$ cat src/rtl/encoder_16_bit_seq.sv
// Sequential N-to-WIDTH encoder: loads a request vector and emits the index of
// each set bit, one per o_valid/o_ready handshake, lowest-first or highest-first.
module encoder_16_bit_seq #(
  parameter int WIDTH     = 4,
  parameter bit LSB_FIRST = 1'b1
) (
  input  logic                  clk,
  input  logic                  rst,
  input  logic [2**WIDTH-1:0]   i,
  input  logic                  i_valid,
  output logic                  i_ready,
  output logic [WIDTH-1:0]      o,
  output logic                  o_valid,
  input  logic                  o_ready,
  output logic                  o_last,
  output logic [WIDTH:0]        cnt,
  output logic                  none
);
  localparam int N = 2**WIDTH;

  typedef enum logic {IDLE, EMIT} state_t;

  state_t           state_q, state_d;
  logic [N-1:0]     pending_q, pending_d;
  logic [WIDTH:0]   cnt_q, cnt_d;
  logic             none_q, none_d;

  logic [WIDTH-1:0] idx;
  logic [N-1:0]     sel;
  logic             last;

  function automatic logic [WIDTH:0] popcnt(input logic [N-1:0] v);
    logic [WIDTH:0] s;
    s = '0;
    for (int k = 0; k < N; k++) s = s + {{WIDTH{1'b0}}, v[k]};
    return s;
  endfunction

  // Priority pick over the registered pending set; the last match in scan order wins.
  always_comb begin
    idx = '0;
    if (LSB_FIRST) begin
      for (int k = N-1; k >= 0; k--) if (pending_q[k]) idx = WIDTH'(k);
    end else begin
      for (int k = 0; k < N; k++) if (pending_q[k]) idx = WIDTH'(k);
    end
  end

  // One-hot of the bit being emitted, and "exactly one bit left" detect.
  always_comb begin
    sel      = '0;
    sel[idx] = 1'b1;
    last     = (pending_q != '0) && ((pending_q & (pending_q - N'(1))) == '0);
  end

  // Next-state: load in IDLE, retire one bit per handshake in EMIT.
  always_comb begin
    state_d   = state_q;
    pending_d = pending_q;
    cnt_d     = cnt_q;
    none_d    = 1'b0;
    case (state_q)
      IDLE: begin
        if (i_valid) begin
          if (i != '0) begin
            pending_d = i;
            cnt_d     = popcnt(i);
            state_d   = EMIT;
          end else begin
            cnt_d  = '0;
            none_d = 1'b1;
          end
        end
      end
      EMIT: begin
        if (o_ready) begin
          pending_d = pending_q & ~sel;
          if (last) state_d = IDLE;
        end
      end
      default: state_d = IDLE;
    endcase
  end

  // State registers with synchronous reset that aborts any vector in flight.
  always_ff @(posedge clk) begin
    if (rst) begin
      state_q   <= IDLE;
      pending_q <= '0;
      cnt_q     <= '0;
      none_q    <= 1'b0;
    end else begin
      state_q   <= state_d;
      pending_q <= pending_d;
      cnt_q     <= cnt_d;
      none_q    <= none_d;
    end
  end

  // Outputs depend only on registered state so they hold steady under stall.
  always_comb begin
    i_ready = (state_q == IDLE);
    o_valid = (state_q == EMIT);
    o       = o_valid ? idx : '0;
    o_last  = o_valid && last;
    cnt     = cnt_q;
    none    = none_q;
  end
endmodule

$ cat config.mk
export PLATFORM = ihp-sg13g2
export DESIGN_NAME = encoder_16_bit_seq
export DESIGN_NICKNAME = d
export VERILOG_FILES = /design/src/rtl/encoder_16_bit_seq.sv
export SDC_FILE = /design/constraint.sdc
export NUM_CORES = 1
export LEC_CHECK = 0
export BUFFER_PORTS_ARGS = -buffer_cell sg13g2_buf_2
export CORE_MARGIN = 17
export CORE_UTILIZATION = 45
export CTS_CLUSTER_SIZE = 4
export DETAILED_ROUTE_END_ITERATION = 7
export GPL_TIMING_DRIVEN = 0
export PLACE_DENSITY = 0.74
export SLEW_MARGIN = 30
export SYNTH_ARGS = -nofsm -noshare
export SYNTH_HDL_FRONTEND = slang
export SYNTH_SLANG_ARGS = --single-unit
$ cat constraint.sdc
create_clock -name clk -period 1.7 [get_ports clk]
set_input_delay 0.34 -clock clk [delete_from_list [all_inputs] [get_ports clk]]
set_output_delay 0.34 -clock clk [all_outputs]
set_load 0.02 [all_outputs]
# == Word level (Yosys, flattened, before mapping) ==
# Index checks and enable logic that the tools add are counted.
# word_totals
ff_bits,23
wordCells,69
output_inout_bits,13
in_bits,20
# classes
magnitude_cmp,2
n_eq_ne,3
muxes,30
bitwise,5
addsub,16
n_reduce_logical,9
# op_table
operator,n
$mux 4,17
$add 5x1->5,11
$mux 16,3
$and 16x16->16,2
$pmux 16 s2,1
$reduce_bool 16->1,2
$logic_not 16->1,1
$not 16->16,1
$sub 16x1->16 const B,1
$mux 1,6
$add 4x1->5,1
$lt 4x5->1 const B,1
$mux 5,1
$add 3x1->4,1
$demux 1 s4,1
$ge 4x1->1 const B,1
$ne 2x2->1 const B,2
$add 2x1->3,1
$logic_and 1x1->1,3
$reduce_and 3->1,1
$reduce_or 3->1,1
$add 1x1->2,1
$ne 2x1->1 const B,1
$not 1->1,2
other kinds (2),2

# == Longest topological paths before layout ==
# Gate-level depths: netlist (run 1).
# depth
depth_word,24
depth_mapped,12
mapped_depth_nobuf,10

# == Least setup slack after synthesis (run 1) ==
# No wires, ideal clock.
# synth_path
path_kind,in2reg
start,in i[1]
end,reg cnt_q[2] (netlist: cnt[2])
stages,11
required_ns,1.574
slack_ns,-0.164
n_path_buf,1
arrival_time_ns,1.738
setup_time_ns,0.126
cell_sequence,xnor2_1 -> xor2_1 -> nor2_1 -> a221oi_1 -> buf_4 -> nand3_1 -> a21o_1 -> or4_1 -> a22oi_1 -> nand3b_1 -> a21oi_1
# synth_via
elab_chain_len,16
elab_cells_between_ends,17
classes_between,15 x add/sub; 1 x mux; 1 x reduce/logical
# synth_rtl
item,line_no,rtl
start: declaration,9,"input logic [2**WIDTH-1:0] i,"
$add 1x1->2,35,"for (int k = 0; k < N; k++) s = s + {{WIDTH{1'b0}}, v[k]};"
$add 2x1->3,35,
$add 3x1->4,35,
$add 4x1->5,35,
$add 5x1->5 (11 in series),35,
$mux 5 (*),65,if (i != '0) begin
end signal: assignment,95,cnt_q <= cnt_d;
end: declaration,25,"logic [WIDTH:0] cnt_q, cnt_d;"
# Mark *: on every way between the ends. The rest lies on a longest branch, timed or not.
# A chain may end at the register's enable or synchronous reset.

# == Worst setup path after layout (run 1) ==
# layout_path
start,reg pending_q[12]
end,out o_last
# layout_via
elab_chain_len,5
elab_cells_between_ends,6
classes_between,1 x add/sub; 1 x bitwise; 4 x reduce/logical
# layout_rtl
item,line_no,rtl
start: declaration,24,"logic [N-1:0] pending_q, pending_d;"
start signal: assignment,94,pending_q <= pending_d;
$sub 16x1->16,53,last = (pending_q != '0) && ((pending_q & (pending_q - N'(1))) == '0);
$and 16x16->16,53,
$logic_not 16->1,53,
$logic_and 1x1->1 (*),53,
$logic_and 1x1->1 (*),105,o_last = o_valid && last;
end: declaration,15,"output logic o_last,"
# Marked as above.

==> flow_results.org, run 1 <==
** Job
- Max-cap violations in this run came to 0.

** CTS
- Worst-case clock buffer depth :: 2
- Clock-pin slew was measured on the worst setup and hold paths at around 0.040 ns.
- CTS buffer count :: 5
- The clock net in this run drives a total of 23 sinks.
- H-tree depth reported by CTS :: 2
- Root buf cell :: buf_4
- For the worst-skew pair, the clock arrives at the later sink with an insertion delay of between 0.15 and 0.2 ns.
- Clock tree from TritonCTS :: done

** Critical path
- The cell family contributing the most delay on the critical path is compound AO/OA/AOI/OAI gates.
- CP max FO :: 3
- Worst-path cell with the longest stage delay :: dfrbpq_2
- Critical path's most frequent cell :: o21ai_1
- Required time of the critical path :: 1.36 ns
- In this design, the stage delay of the slowest critical-path cell is about 0.2 ns.
- For the worst setup path, the data arrival time is between 1.5 and 2 ns.
- The signal on the critical path passes through or2_1 -> o21ai_1 -> a21oi_2 -> o21ai_1 -> buf_2 -> nand3_1 -> o21ai_1 -> a22oi_1 -> a21o_1 -> nor3_2 -> and3_2 -> buf_8.
- STA classifies the critical path startpoint as a register.
- By startpoint and endpoint, the worst setup path is classified as reg -> out.
- STA classifies the critical path endpoint as an output pin.
- Combined buffer and inverter count along the critical path :: 2

** Global route
- For this run, global-route usage on Metal4 was measured as 0.00275.
- In this run the most used layer during global routing was Metal2.
- In the global route stage, overall resource usage came out at 0.0914.
- Global-route wire length before repair :: roughly 18,000 um
- The number of antenna violations at the first check in global routing is 0.
- Number of global-route vias before repair :: 2,942
- Metal3 track utilization from global routing :: 0.130
- In the global route stage, Metal2 resource usage came out at 0.249.
- Entering global routing, the biggest net connects 9 pins.
- After global routing the overflow that remains totals 0.

** Timing
- The count of endpoints failing hold in the final timing report came to 0.
- Once routing completed, OpenROAD measured the worst setup slack at -0.424 ns.
- Total setup violations reported at the end of the flow :: 7
- The final count of pins violating max slew came to 0.
- On the final layout, the worst clock skew is 0.00664 ns.
- Period utilization :: 1.25
- Maximum clock rate :: ~470 MHz
- Setup repair after global routing could not meet its margin everywhere.
- The number of max-fanout violations in the final report is 0.
- Slew headroom :: 0.895
- Tmin final :: ~2.1 ns
- Slew of the pin with the lowest slew margin :: between 0.2 and 0.3 ns

** Power and ir drop
- The analysis attributes to cell leakage a power of roughly 240 nW.
- Of the total power, registers draw 0.406.
- Maximum resistive drop on vdd :: between 0.004 and 0.005 V
- Of the total power, combinational logic draws 0.479.
- The analysis attributes to net switching a power of ~0.70 mW.
- The internal portion of the total power is between 1 and 1.5 mW.
- Total Power :: slightly above 2 mW
- Of the total power, the share spent switching nets is 0.343.
- Clk network pwr share :: 0.115
- Dividing total power by cell area gives a power density of approximately 350 nW/um2.

** Status
- The checks that failed: setup timing.
- Status :: complete, but fails checks

** Logic synthesis
- The share of synthesized area in the top cell type comes to 0.266.
- Sequential element share of the synthesized area :: 0.266
- After synthesis the netlist holds a flip-flop and latch count of 23.
- Synthesis produced 352 cells.
- Dividing the synthesized area by the synthesized cell count gives roughly 12 um2.
- Distinct cell type count after synthesis :: 29
- Warnings, synthesis :: 1
- Area contributors post-synth :: dfrbpq_1 (27%), a21oi_1 (8.1%), o21ai_1 (7.5%)
- The largest total area in the synthesized netlist belongs to dfrbpq_1.
- Area of the mapped netlist :: about 4200 um2

** Detailed routing
- Before antenna repair, the detailed router went through 8 iterations.
- Using the TritonRoute via totals, the vias-per-cell ratio works out to about 6.5.
- The detailed router placed between 3,000 and 4,000 vias in this run.
- For this block, the routed nets add up to 12,100 um of wire.
- In this run the remaining antenna-violating nets after routing total 0.
- In this run, the number of DRC markers left after iteration 0 of detailed routing was between 400 and 500.
- Routed wire per std cell :: 24.9 um
- For this run, design rule violations remaining after detail routing come to 0.

** Die
- Placeable core area :: 9120 um2
- Measured along the y axis, the die boundary spans between 100 and 150 um.
- The die covers 17,200 um2.
- Across the placement rows, the number of tap cells is 0.
- 33 I/O pins were placed.
- The initial utilization of the core area, before any placement, comes to 0.465.
- The die is roughly 130 um wide.
- The floorplan has 25 rows.

** Final layout
- Count of inserted antenna diode cells :: 0
- Most common library cell in the layout ignoring fill and taps :: buf_1
- Most used cells in the layout excluding fill and tap cells :: buf_1 (66), o21ai_1 (35), buf_2 (35)
- Post-route insts no fill :: approximately 500
- The area growth from synthesis to layout is 36.8%.
- After routing the design area is 5800 um2.
- Count of nets after finishing :: around 510
- Share of final-layout standard cells stronger than drive strength 1 :: 0.195

** Placed design
- Placed inst area :: about 4800 um2
- Detailed placement ended at an HPWL of between 8000 and 9000 um.
- Routability cong. :: 0.475
- Cell Count Post-Placement :: approximately 420
- Buffers placed on the I/O ports in this run total 31.

** Hold path
- Worst min path class :: reg -> reg
-- state kept, by name, summed over array words and instances (netlist names) --
name	cells
cnt	5
none	1
o_valid	1
pending_q	16
-- path summary, 6_finish.rpt --
check                      from       to  slack, ns  depth (start not counted)
setup reg to reg  pending_q[12]  o_valid      -0.01                         12
setup / recovery  pending_q[12]   o_last      -0.42                         12
hold / removal           cnt[3]   cnt[3]       0.30                          2
hold reg to reg          cnt[3]   cnt[3]       0.30                          2
-- per-layer routing --
layer / routed length, um / share of wire / vias to the layer above
Metal2: 6120 / 0.51 / 1428
Metal1: - / - / 1531
Metal3: 4880 / 0.40 / 209
Metal5: 46 / 0.0038 / -
Metal4: 1070 / 0.089 / 13
-- what timing repair did --
action / CTS / global route
hold buffers: 0 / 0
setup endpoints to repair: 25 / 23
endpoints found under the hold margin: 0 / 0
pin swaps: 46 / 39
gates resized for setup: 50 / 26
setup buffers: 77 / 19
-- power by group through the flow --
stage               Combinational [mW]  Sequential, mW  Clock, mW
floorplan                        0.521           0.838          0
global placement                 0.700           0.836          0
detailed placement               0.725           0.838          0
CTS                              0.899           0.828      0.241
global route                      1.06           0.833      0.256
finish                           0.977           0.829      0.235
-- cells in the mapped netlist --
library cell   n
a21oi_1       38
nand2_1       38
nor2_1        36
o21ai_1       35
dfrbpq_1      23
a21o_1        22
a22oi_1       18
inv_1         18
nand3_1       18
xnor2_1       15
and2_1        12
nand2b_1      12
a221oi_1      10
nor3_1         9
buf_1          8
or2_1          8
nand4_1        7
nor4_1         7
or4_1          3
and3_1         2
buf_2          2
buf_4          2
nand3b_1       2
xor2_1         2
nand2_2        1
nor2b_1        1
nor4_2         1
or3_1          1
tiehi          1
-- metrics by stage --
step           hold WS [ns]  TNS, ns  utilization  setup WS (ns)
3_5_place_dp          0.288   -11.20        0.524         -0.718
5_1_grt               0.316    -2.20        0.636         -0.543
6_report              0.298    -1.41        0.636         -0.424
3_3_place_gp          0.280    -9.84        0.515         -0.604
2_1_floorplan         0.283   -0.344            -         -0.137
4_1_cts               0.300    -1.26        0.612         -0.333
-- final cells by class --
type / count / area (um2)
buffer: 10 / 129
tie: 23 / 167
clock inverter: 1 / 5.44
sequential: 23 / 1140
clock buffer: 5 / 72.6
timing repair buffer: 108 / 1130
multi-input combinational: 298 / 3070
inverter: 18 / 98.0
fill: 507 / 3310
-- tightest hold or removal path, delay by kind of cell, from the launching register on --
family	cells	cell delay (ns)
compound gates	1	0.04
simple gates	1	0.04
flops	1	0.18
-- cells by family (layout without fill, tap and decap cells) --
kind of cell / after synthesis / count (layout) / synth area share
AND/OR/NAND/NOR: 158 / 158 / 0.324
XOR/XNOR: 17 / 17 / 0.0582
buffers and inverters: 30 / 142 / 0.0479
AO/OA/AOI/OAI: 123 / 123 / 0.302
other: 1 / 23 / 0.00171
flip-flops: 23 / 23 / 0.266
No activity file was read; power rests on OpenSTA's default activity.
==> run 2, diff against run 1 <==
--- a/config.mk
+++ b/config.mk
@@ -12,6 +12,7 @@
 export DETAILED_ROUTE_END_ITERATION = 7
 export GPL_TIMING_DRIVEN = 0
 export PLACE_DENSITY = 0.74
+export RECOVER_POWER = 25
 export SLEW_MARGIN = 30
 export SYNTH_ARGS = -nofsm -noshare
 export SYNTH_HDL_FRONTEND = slang
==> flow_results.org, run 2 (synthesis results as in run 1) <==
** Status
- The flow ran to the end, but the final reports show violations.
- Failing checks :: setup timing

** Power and ir drop
- Total Power :: 2.04 mW (-0.17%)
- Power density normalized to cell area :: 352 nW/um2 (about the same)
- Maximum resistive drop on vdd :: 0.00439 V (-1.0%)
- The static leakage came to 238 nW (-0.21%).

** Critical path
- Data arrival at the endpoint of the critical path :: 1.78 ns (about the same)
- Critical path's most frequent cell :: o21ai_1
- The worst setup path is launched from a register.
- The required arrival time at the worst endpoint is 1.36 ns (about the same).
- The delay of the slowest critical-path stage is 0.20 ns (about the same).
- The critical-path maximum fanout was 3 (unchanged).
- The signal on the critical path passes through or2_1 -> o21ai_1 -> a21oi_2 -> o21ai_1 -> buf_2 -> nand3_1 -> o21ai_1 -> a22oi_1 -> a21o_1 -> nor3_2 -> and3_2 -> buf_8.
- The worst setup path is of the reg -> out kind.
- The kind of cell with the highest combined delay along the critical path is compound AO/OA/AOI/OAI gates.
- STA classifies the critical path endpoint as an output pin.
- Combined buffer and inverter count along the critical path :: 2 (unchanged)
- For this design, the slowest cell found on the critical path is dfrbpq_2.

** Final layout
- Most common library cell in the layout ignoring fill and taps :: buf_1
- The antenna diode count came to 0 (unchanged).
- From synthesis to final layout, the design area changed by 36.6%.
- Final standard cell utilization of the core :: 0.635 (-0.00119)
- Counting flops per register, the top entry is pending_q.
- The post-route cell area came to 5790 um2 (-0.19%).
- Number of flip-flops in the largest register :: 16 (unchanged)
- Share of final-layout standard cells stronger than drive strength 1 :: 0.183 (-0.0123)
- The layout net count came to 507 (unchanged).
- Most used cells in the layout excluding fill and tap cells :: buf_1 (72), o21ai_1 (35), nor2_1 (33), nand2_1 (33), buf_2 (29)

** Timing
- Setup repair after global routing could not meet its margin everywhere.
- The count of endpoints failing hold in the final timing report is 0 (unchanged).
- Final max-slew violation count :: 0 (unchanged)
- Max Clock Skew :: 0.00679 ns (+0.000156 ns)
- Tmin final :: 2.12 ns (+0.000300 ns)
- The share of the clock period used by the worst path after layout came to 1.25 (about the same).
- Final critical-path setup slack :: -0.424 ns (-0.000300 ns)
- The achievable frequency came to 471 MHz (about the same).
- Pins over their fanout limit :: 0 (unchanged)
- The slew at the pin with the worst max-slew slack is 0.265 ns (+0.00277 ns).
- Slew headroom :: 0.894 (-0.00111)
- Total setup violations reported at the end of the flow :: 7 (unchanged)

** Placed design
- The instance area at placement was 4780 um2 (unchanged).
- PortBufs :: 31 (unchanged)
- The final HPWL from detailed placement is 8120 um (unchanged).
- Post-place setup slack :: -0.718 ns (unchanged)
- The placer's final routability congestion estimate came to 0.475 (unchanged).

** CTS
- The total CTS buffers is 5 (unchanged).
- The number of buffers inserted by hold repair at cts was 0 (unchanged).
- Clock tree from TritonCTS :: done
- Worst-case clock buffer depth :: 2 (unchanged)
- The sink count of the clock tree is 23 (unchanged).
- CTS placed an instance of buf_4 at the clock tree root.
- Clock insertion delay at the later pin of the skew report :: 0.19 ns (about the same)
- H-tree depth reported by CTS :: 2 (unchanged)
- Clock input transition at the sequential cells of the worst setup and hold paths :: 0.04 ns (about the same)

** Die
- The initial standard-cell utilization of the core came to 0.465 (unchanged).
- The die footprint was 17,200 um2 (unchanged).
- Count of pins on the block boundary :: 33 (unchanged)
- Number of rows in the core area :: 25 (unchanged)
- The horizontal extent of the die was 131 um (unchanged).
- The vertical die dimension came to 131 um (unchanged).
- The area of the placeable core came to 9120 um2 (unchanged).
- Number of tapcells :: 0 (unchanged)

** Detailed routing
- Routed length on Metal3 :: 4890 um (+0.27%)
- 1st-pass router iterations :: 7 (-1)
- Vias per inst :: 6.54 (-0.13%)
- The routed wire length came to 12,100 um (-0.13%).
- Routed wire per std cell :: 24.9 um (-0.13%)
- The number of design-rule violations left by the first detailed-router iteration was 398 (-0.75%).
- The via count is 3,177 (-0.13%).
- The sum of Metal4 wire segment lengths after detailed routing came to 1040 um (-3.4%).
- The post-route DRC violation count is 0 (unchanged).
- Antenna violation net count after detailed routing :: 0 (unchanged)
- The Metal2 wire length is 6140 um (+0.28%).

** Global route
- The first-pass GRT wire length came to 18,100 um (unchanged).
- The total congestion overflow after global routing was 0 (unchanged).
- Number of antenna violations at the first check in global routing :: 0 (unchanged)
- Number of global-route vias before repair :: 2,942 (unchanged)
- Pin count of the biggest net entering global routing :: 9 (unchanged)
- Global-route total usage across every layer :: 0.0914 (unchanged)

** Job
- MaxCap Viol Count :: 0 (unchanged)

** Hold path
- Worst min path class :: reg -> reg
==> run 2: cell types whose count changed in the layout (fill, tap and decap cells not counted) <==
| cell | previous run | this run |
|---|---|---|
| buf_1 | 66 | 72 |
| buf_2 | 35 | 29 |
==> run 2: worst register-to-register path, delay by kind of cell (launching register included) <==
| family | cells | stage delay (ns) |
|---|---|---|
| buf+inv | 2 | 0.20 |
| flops | 1 | 0.20 |
| compound gates | 7 | 0.81 |
| simple gates | 3 | 0.38 |
==> run 2: through the flow <==
stage / hold WS, ns / TNS, ns / std cells
floorplan: 0.283 / -0.344 / 374
global placement: 0.280 / -9.84 / 405
detailed placement: 0.288 / -11.20 / 416
CTS: 0.300 / -1.26 / 480
global route: 0.316 / -2.20 / 486
finish: 0.299 / -1.40 / 486
==> run 2: layout make-up <==
| type | instances | area [um2] |
|---|---|---|
| tie | 23 | 167 |
| clock buffer | 5 | 72.6 |
| sequential | 23 | 1140 |
| inverter | 18 | 98.0 |
| buffer | 10 | 129 |
| clock inverter | 1 | 5.44 |
| timing repair buffer | 108 | 1120 |
| multi-input combinational | 298 | 3070 |
| fill | 509 | 3330 |
==> run 2: power breakdown <==
| part | switching (mW) | internal, mW |
|---|---|---|
| Combinational | 0.542 | 0.431 |
| Sequential | 0.0329 | 0.796 |
| Clock | 0.124 | 0.110 |
| Total | 0.699 | 1.34 |
==> run 2: path summary, 6_finish.rpt <==
path | start | to | slack [ns] | cells past startpoint
max | pending_q[12] | o_last | -0.42 | 12
min | cnt[3] | cnt[3] | 0.30 | 2
max reg2reg | pending_q[12] | o_valid | -0.01 | 12
min reg2reg | cnt[3] | cnt[3] | 0.30 | 2
==> run 2: what timing repair did <==
item                       CTS  global route
pin swaps                   46            39
setup endpoints to repair   25            23
resized for setup           50            26
setup buffers               77            19
==> run 2: layer usage <==
layer,up-vias,global-route usage,part of all wire
Metal1,1530,-,-
Metal2,1435,0.249,0.51
Metal3,205,0.130,0.40
Metal4,7,0.00275,0.086
Metal5,-,0,0.0030
==> run 3, diff against run 2 <==
--- a/config.mk
+++ b/config.mk
@@ -6,12 +6,14 @@
 export NUM_CORES = 1
 export LEC_CHECK = 0
 export BUFFER_PORTS_ARGS = -buffer_cell sg13g2_buf_2
+export CELL_PAD_IN_SITES_DETAIL_PLACEMENT = 0
+export CELL_PAD_IN_SITES_GLOBAL_PLACEMENT = 2
 export CORE_MARGIN = 17
-export CORE_UTILIZATION = 45
+export CORE_UTILIZATION = 33
 export CTS_CLUSTER_SIZE = 4
 export DETAILED_ROUTE_END_ITERATION = 7
 export GPL_TIMING_DRIVEN = 0
-export PLACE_DENSITY = 0.74
+export PLACE_DENSITY = 0.86
 export RECOVER_POWER = 25
 export SLEW_MARGIN = 30
 export SYNTH_ARGS = -nofsm -noshare
==> flow_results.org, run 3 (synthesis results as in run 1) <==
** Status
- Failing checks :: setup timing
- The run finished, with violations left.

** Critical path
- Reg-to-Reg Start :: pending_q[13]
- Crit start category :: register
- The critical-path maximum fanout was 4 (+1).
- The critical path ends at o_last.
- Capturing element type of the critical path :: output pin
- The worst setup path is of the reg -> out kind.
- Data arrival at the endpoint of the critical path :: 1.78 ns (about the same)
- The register-to-register setup slack was -0.11 ns (-0.10 ns).
- The required arrival time at the worst endpoint was 1.36 ns (about the same).
- Tracing the worst setup path back leads to its startpoint at pending_q[13].
- Depth of the worst register-to-register path :: 15 (+3)
- End of the worst register-to-register path :: o_valid

** CTS
- The number of H-tree levels came to 2 (unchanged).
- Worst-case clock buffer depth :: 2 (unchanged)
- Clock tree from TritonCTS :: done
- Root buf cell :: buf_4
- CTS sink count :: 23 (unchanged)
- The total CTS buffers is 5 (unchanged).
- The latest clock arrival within the worst-skew pair came to 0.19 ns (about the same).
- The post-CTS clock slew at the launch and capture registers of the worst setup and hold paths came to 0.05 ns (about the same).

** Final layout
- Reg with most FFs :: pending_q
- Post-route insts no fill :: 486 (unchanged)
- The layout net count was 505 (-0.39%).
- Post-route cell area :: 5710 um2 (-1.5%)
- Number of flip-flops in the largest register :: 16 (unchanged)
- The antenna diode count came to 0 (unchanged).
- Leaving out fill and tap cells, the most frequent cells in the layout are buf_1 (71), o21ai_1 (35), nand2_1 (34).
- Area Growth Syn to Fin :: 34.6%
- Final standard cell utilization of the core :: 0.461 (-0.174)
- Most common library cell in the layout ignoring fill and taps :: buf_1
- Share of final-layout standard cells stronger than drive strength 1 :: 0.185 (+0.00206)

** Detailed routing
- 1st-pass router iterations :: 4 (-3)
- The wire length per cell came to 24.3 um (-2.4%).
- Number of DRC violations after detailed routing :: 0 (unchanged)
- The via count came to 3,024 (-4.8%).
- Antenna violation net count after detailed routing :: 0 (unchanged)
- The routed wire length was 11,800 um (-2.4%).
- Vias per inst :: 6.22 (-4.8%)
- Number of DRC violations after detailed-routing iteration 0 :: 256 (-36%)

** Die
- Die Wd :: 147 um (+12%)
- Initial standard-cell utilization of the core :: 0.343 (-0.122)
- Number of tapcells :: 0 (unchanged)
- The area of the placeable core is 12,400 um2 (+36%).
- The number of rows created at floorplan was 29 (+16%).
- Count of pins on the block boundary :: 33 (unchanged)
- DIE HEIGHT :: 147 um (+12%)
- The die footprint is 21,700 um2 (+26%).

** Placed design
- The placer's final routability congestion estimate is 0.521 (+9.7%).
- Placed wire-length estimate :: 8750 um (+7.7%)
- The number of input and output port buffers inserted was 31 (unchanged).
- The instance area at placement was 4780 um2 (unchanged).
- The setup slack at placement came to -0.856 ns (-0.138 ns).
- Cell Count Post-Placement :: 416 (unchanged)

** Hold path
- Worst min path class :: reg -> reg

** Timing
- The slack of the critical path was -0.418 ns (+0.00575 ns).
- Setup TNS :: -1.25 ns (+0.157 ns)
- Slew headroom :: 0.911 (+0.0170)
- The share of the clock period used by the worst path after layout came to 1.25 (-0.00338).
- Setup repair after global routing could not meet its margin everywhere.
- Maximum clock rate :: 472 MHz (+0.27%)
- The count of final setup violators came to 7 (unchanged).
- Final max-slew violation count :: 0 (unchanged)
- Tmin final :: 2.12 ns (-0.00575 ns)
- The number of max-fanout violations in the final report came to 0 (unchanged).
- Final hold violations :: 0 (unchanged)
- The slew at the pin with the worst max-slew slack came to 0.223 ns (-0.0425 ns).
- Max Clock Skew :: 0.00734 ns (+0.000542 ns)
- Worst slack on hold paths :: 0.287 ns (-0.0123 ns)

** Global route
- Pin count of the biggest net entering global routing :: 9 (unchanged)
- Number of antenna violations at the first check in global routing :: 0 (unchanged)
- The first-pass GRT wire length is 18,500 um (+1.8%).
- Total overflow reported by the global router :: 0 (unchanged)
- The total routing resource utilization after global routing was 0.0738 (-0.0176).
- Number of global-route vias before repair :: 2,996 (+1.8%)

** Power and ir drop
- The power density over cell area came to 362 nW/um2 (+2.8%).
- The overall power came to 2.06 mW (+1.3%).
- Leakage component of the power :: 437 nW (+83%)
- The worst vdd rail ir drop is 0.00374 V (-15%).

** Job
- MaxCap Viol Count :: 0 (unchanged)
run 3: changes by cell type in the layout (fill, tap and decap cells not counted), moves of 2 or more:
cell | previous run | this run
buf_4 | 13 | 10
a21oi_1 | 26 | 28
nor4_1 | 3 | 5
nor2_2 | 3 | 6
buf_16 | 6 | 2
nor2_1 | 33 | 30
nor4_2 | 5 | 3
buf_8 | 3 | 10
a21oi_2 | 12 | 10
run 3: what timing repair did:
action,CTS,global route
setup endpoints to repair,25,16
hold buffers,0,0
setup buffers,53,22
resized for setup,47,22
pin swaps,36,37
run 3: how the worst min path moves through the flow:
stage,startpoint,to,slack (ns),cells past startpoint
finish,cnt[3],cnt[3],0.29,2
global route,cnt[3],cnt[3],0.33,2
CTS,cnt[3],cnt[3],0.29,2
detailed placement,cnt[3],cnt[3],0.28,2
global placement,cnt[2],cnt[2],0.29,2
floorplan,pending_q[6],pending_q[6],0.28,2
run 3: area by class of cell:
| type | count | area (um2) |
|---|---|---|
| Timing Repair Buffer | 106 | 1070 |
| Fill cell | 813 | 6660 |
| Clock buffer | 7 | 87.1 |
| Tie cell | 23 | 167 |
| Inverter | 18 | 99.8 |
| Sequential cell | 23 | 1140 |
| Buffer | 10 | 107 |
| Clock inverter | 1 | 5.44 |
| Multi-Input combinational cell | 298 | 3040 |
run 3: critical path, cell delays in order (launching register included):
cell	delay, ns
dfrbpq_2	0.21
buf_8	0.08
inv_2	0.03
a21oi_2	0.06
o21ai_1	0.09
a21oi_2	0.10
o21ai_1	0.09
a21o_2	0.17
buf_1	0.08
buf_1	0.07
or4_1	0.16
a21o_1	0.15
nor3_2	0.07
and3_2	0.15
buf_8	0.08
run 3: routing by layer:
| layer | global-route usage | wire, um | part of all wire | vias up |
|---|---|---|---|---|
| Metal5 | 0 | 0 | 0 | - |
| Metal4 | 0.00170 | 699 | 0.059 | 0 |
| Metal3 | 0.111 | 5070 | 0.43 | 118 |
| Metal1 | - | - | - | 1532 |
| Metal2 | 0.192 | 6040 | 0.51 | 1374 |
run 3: power breakdown:
part           internal (mW)  switching [mW]  total [mW]
registers              0.797          0.0325       0.829
logic                  0.448           0.534       0.982
clock network          0.124           0.129       0.252
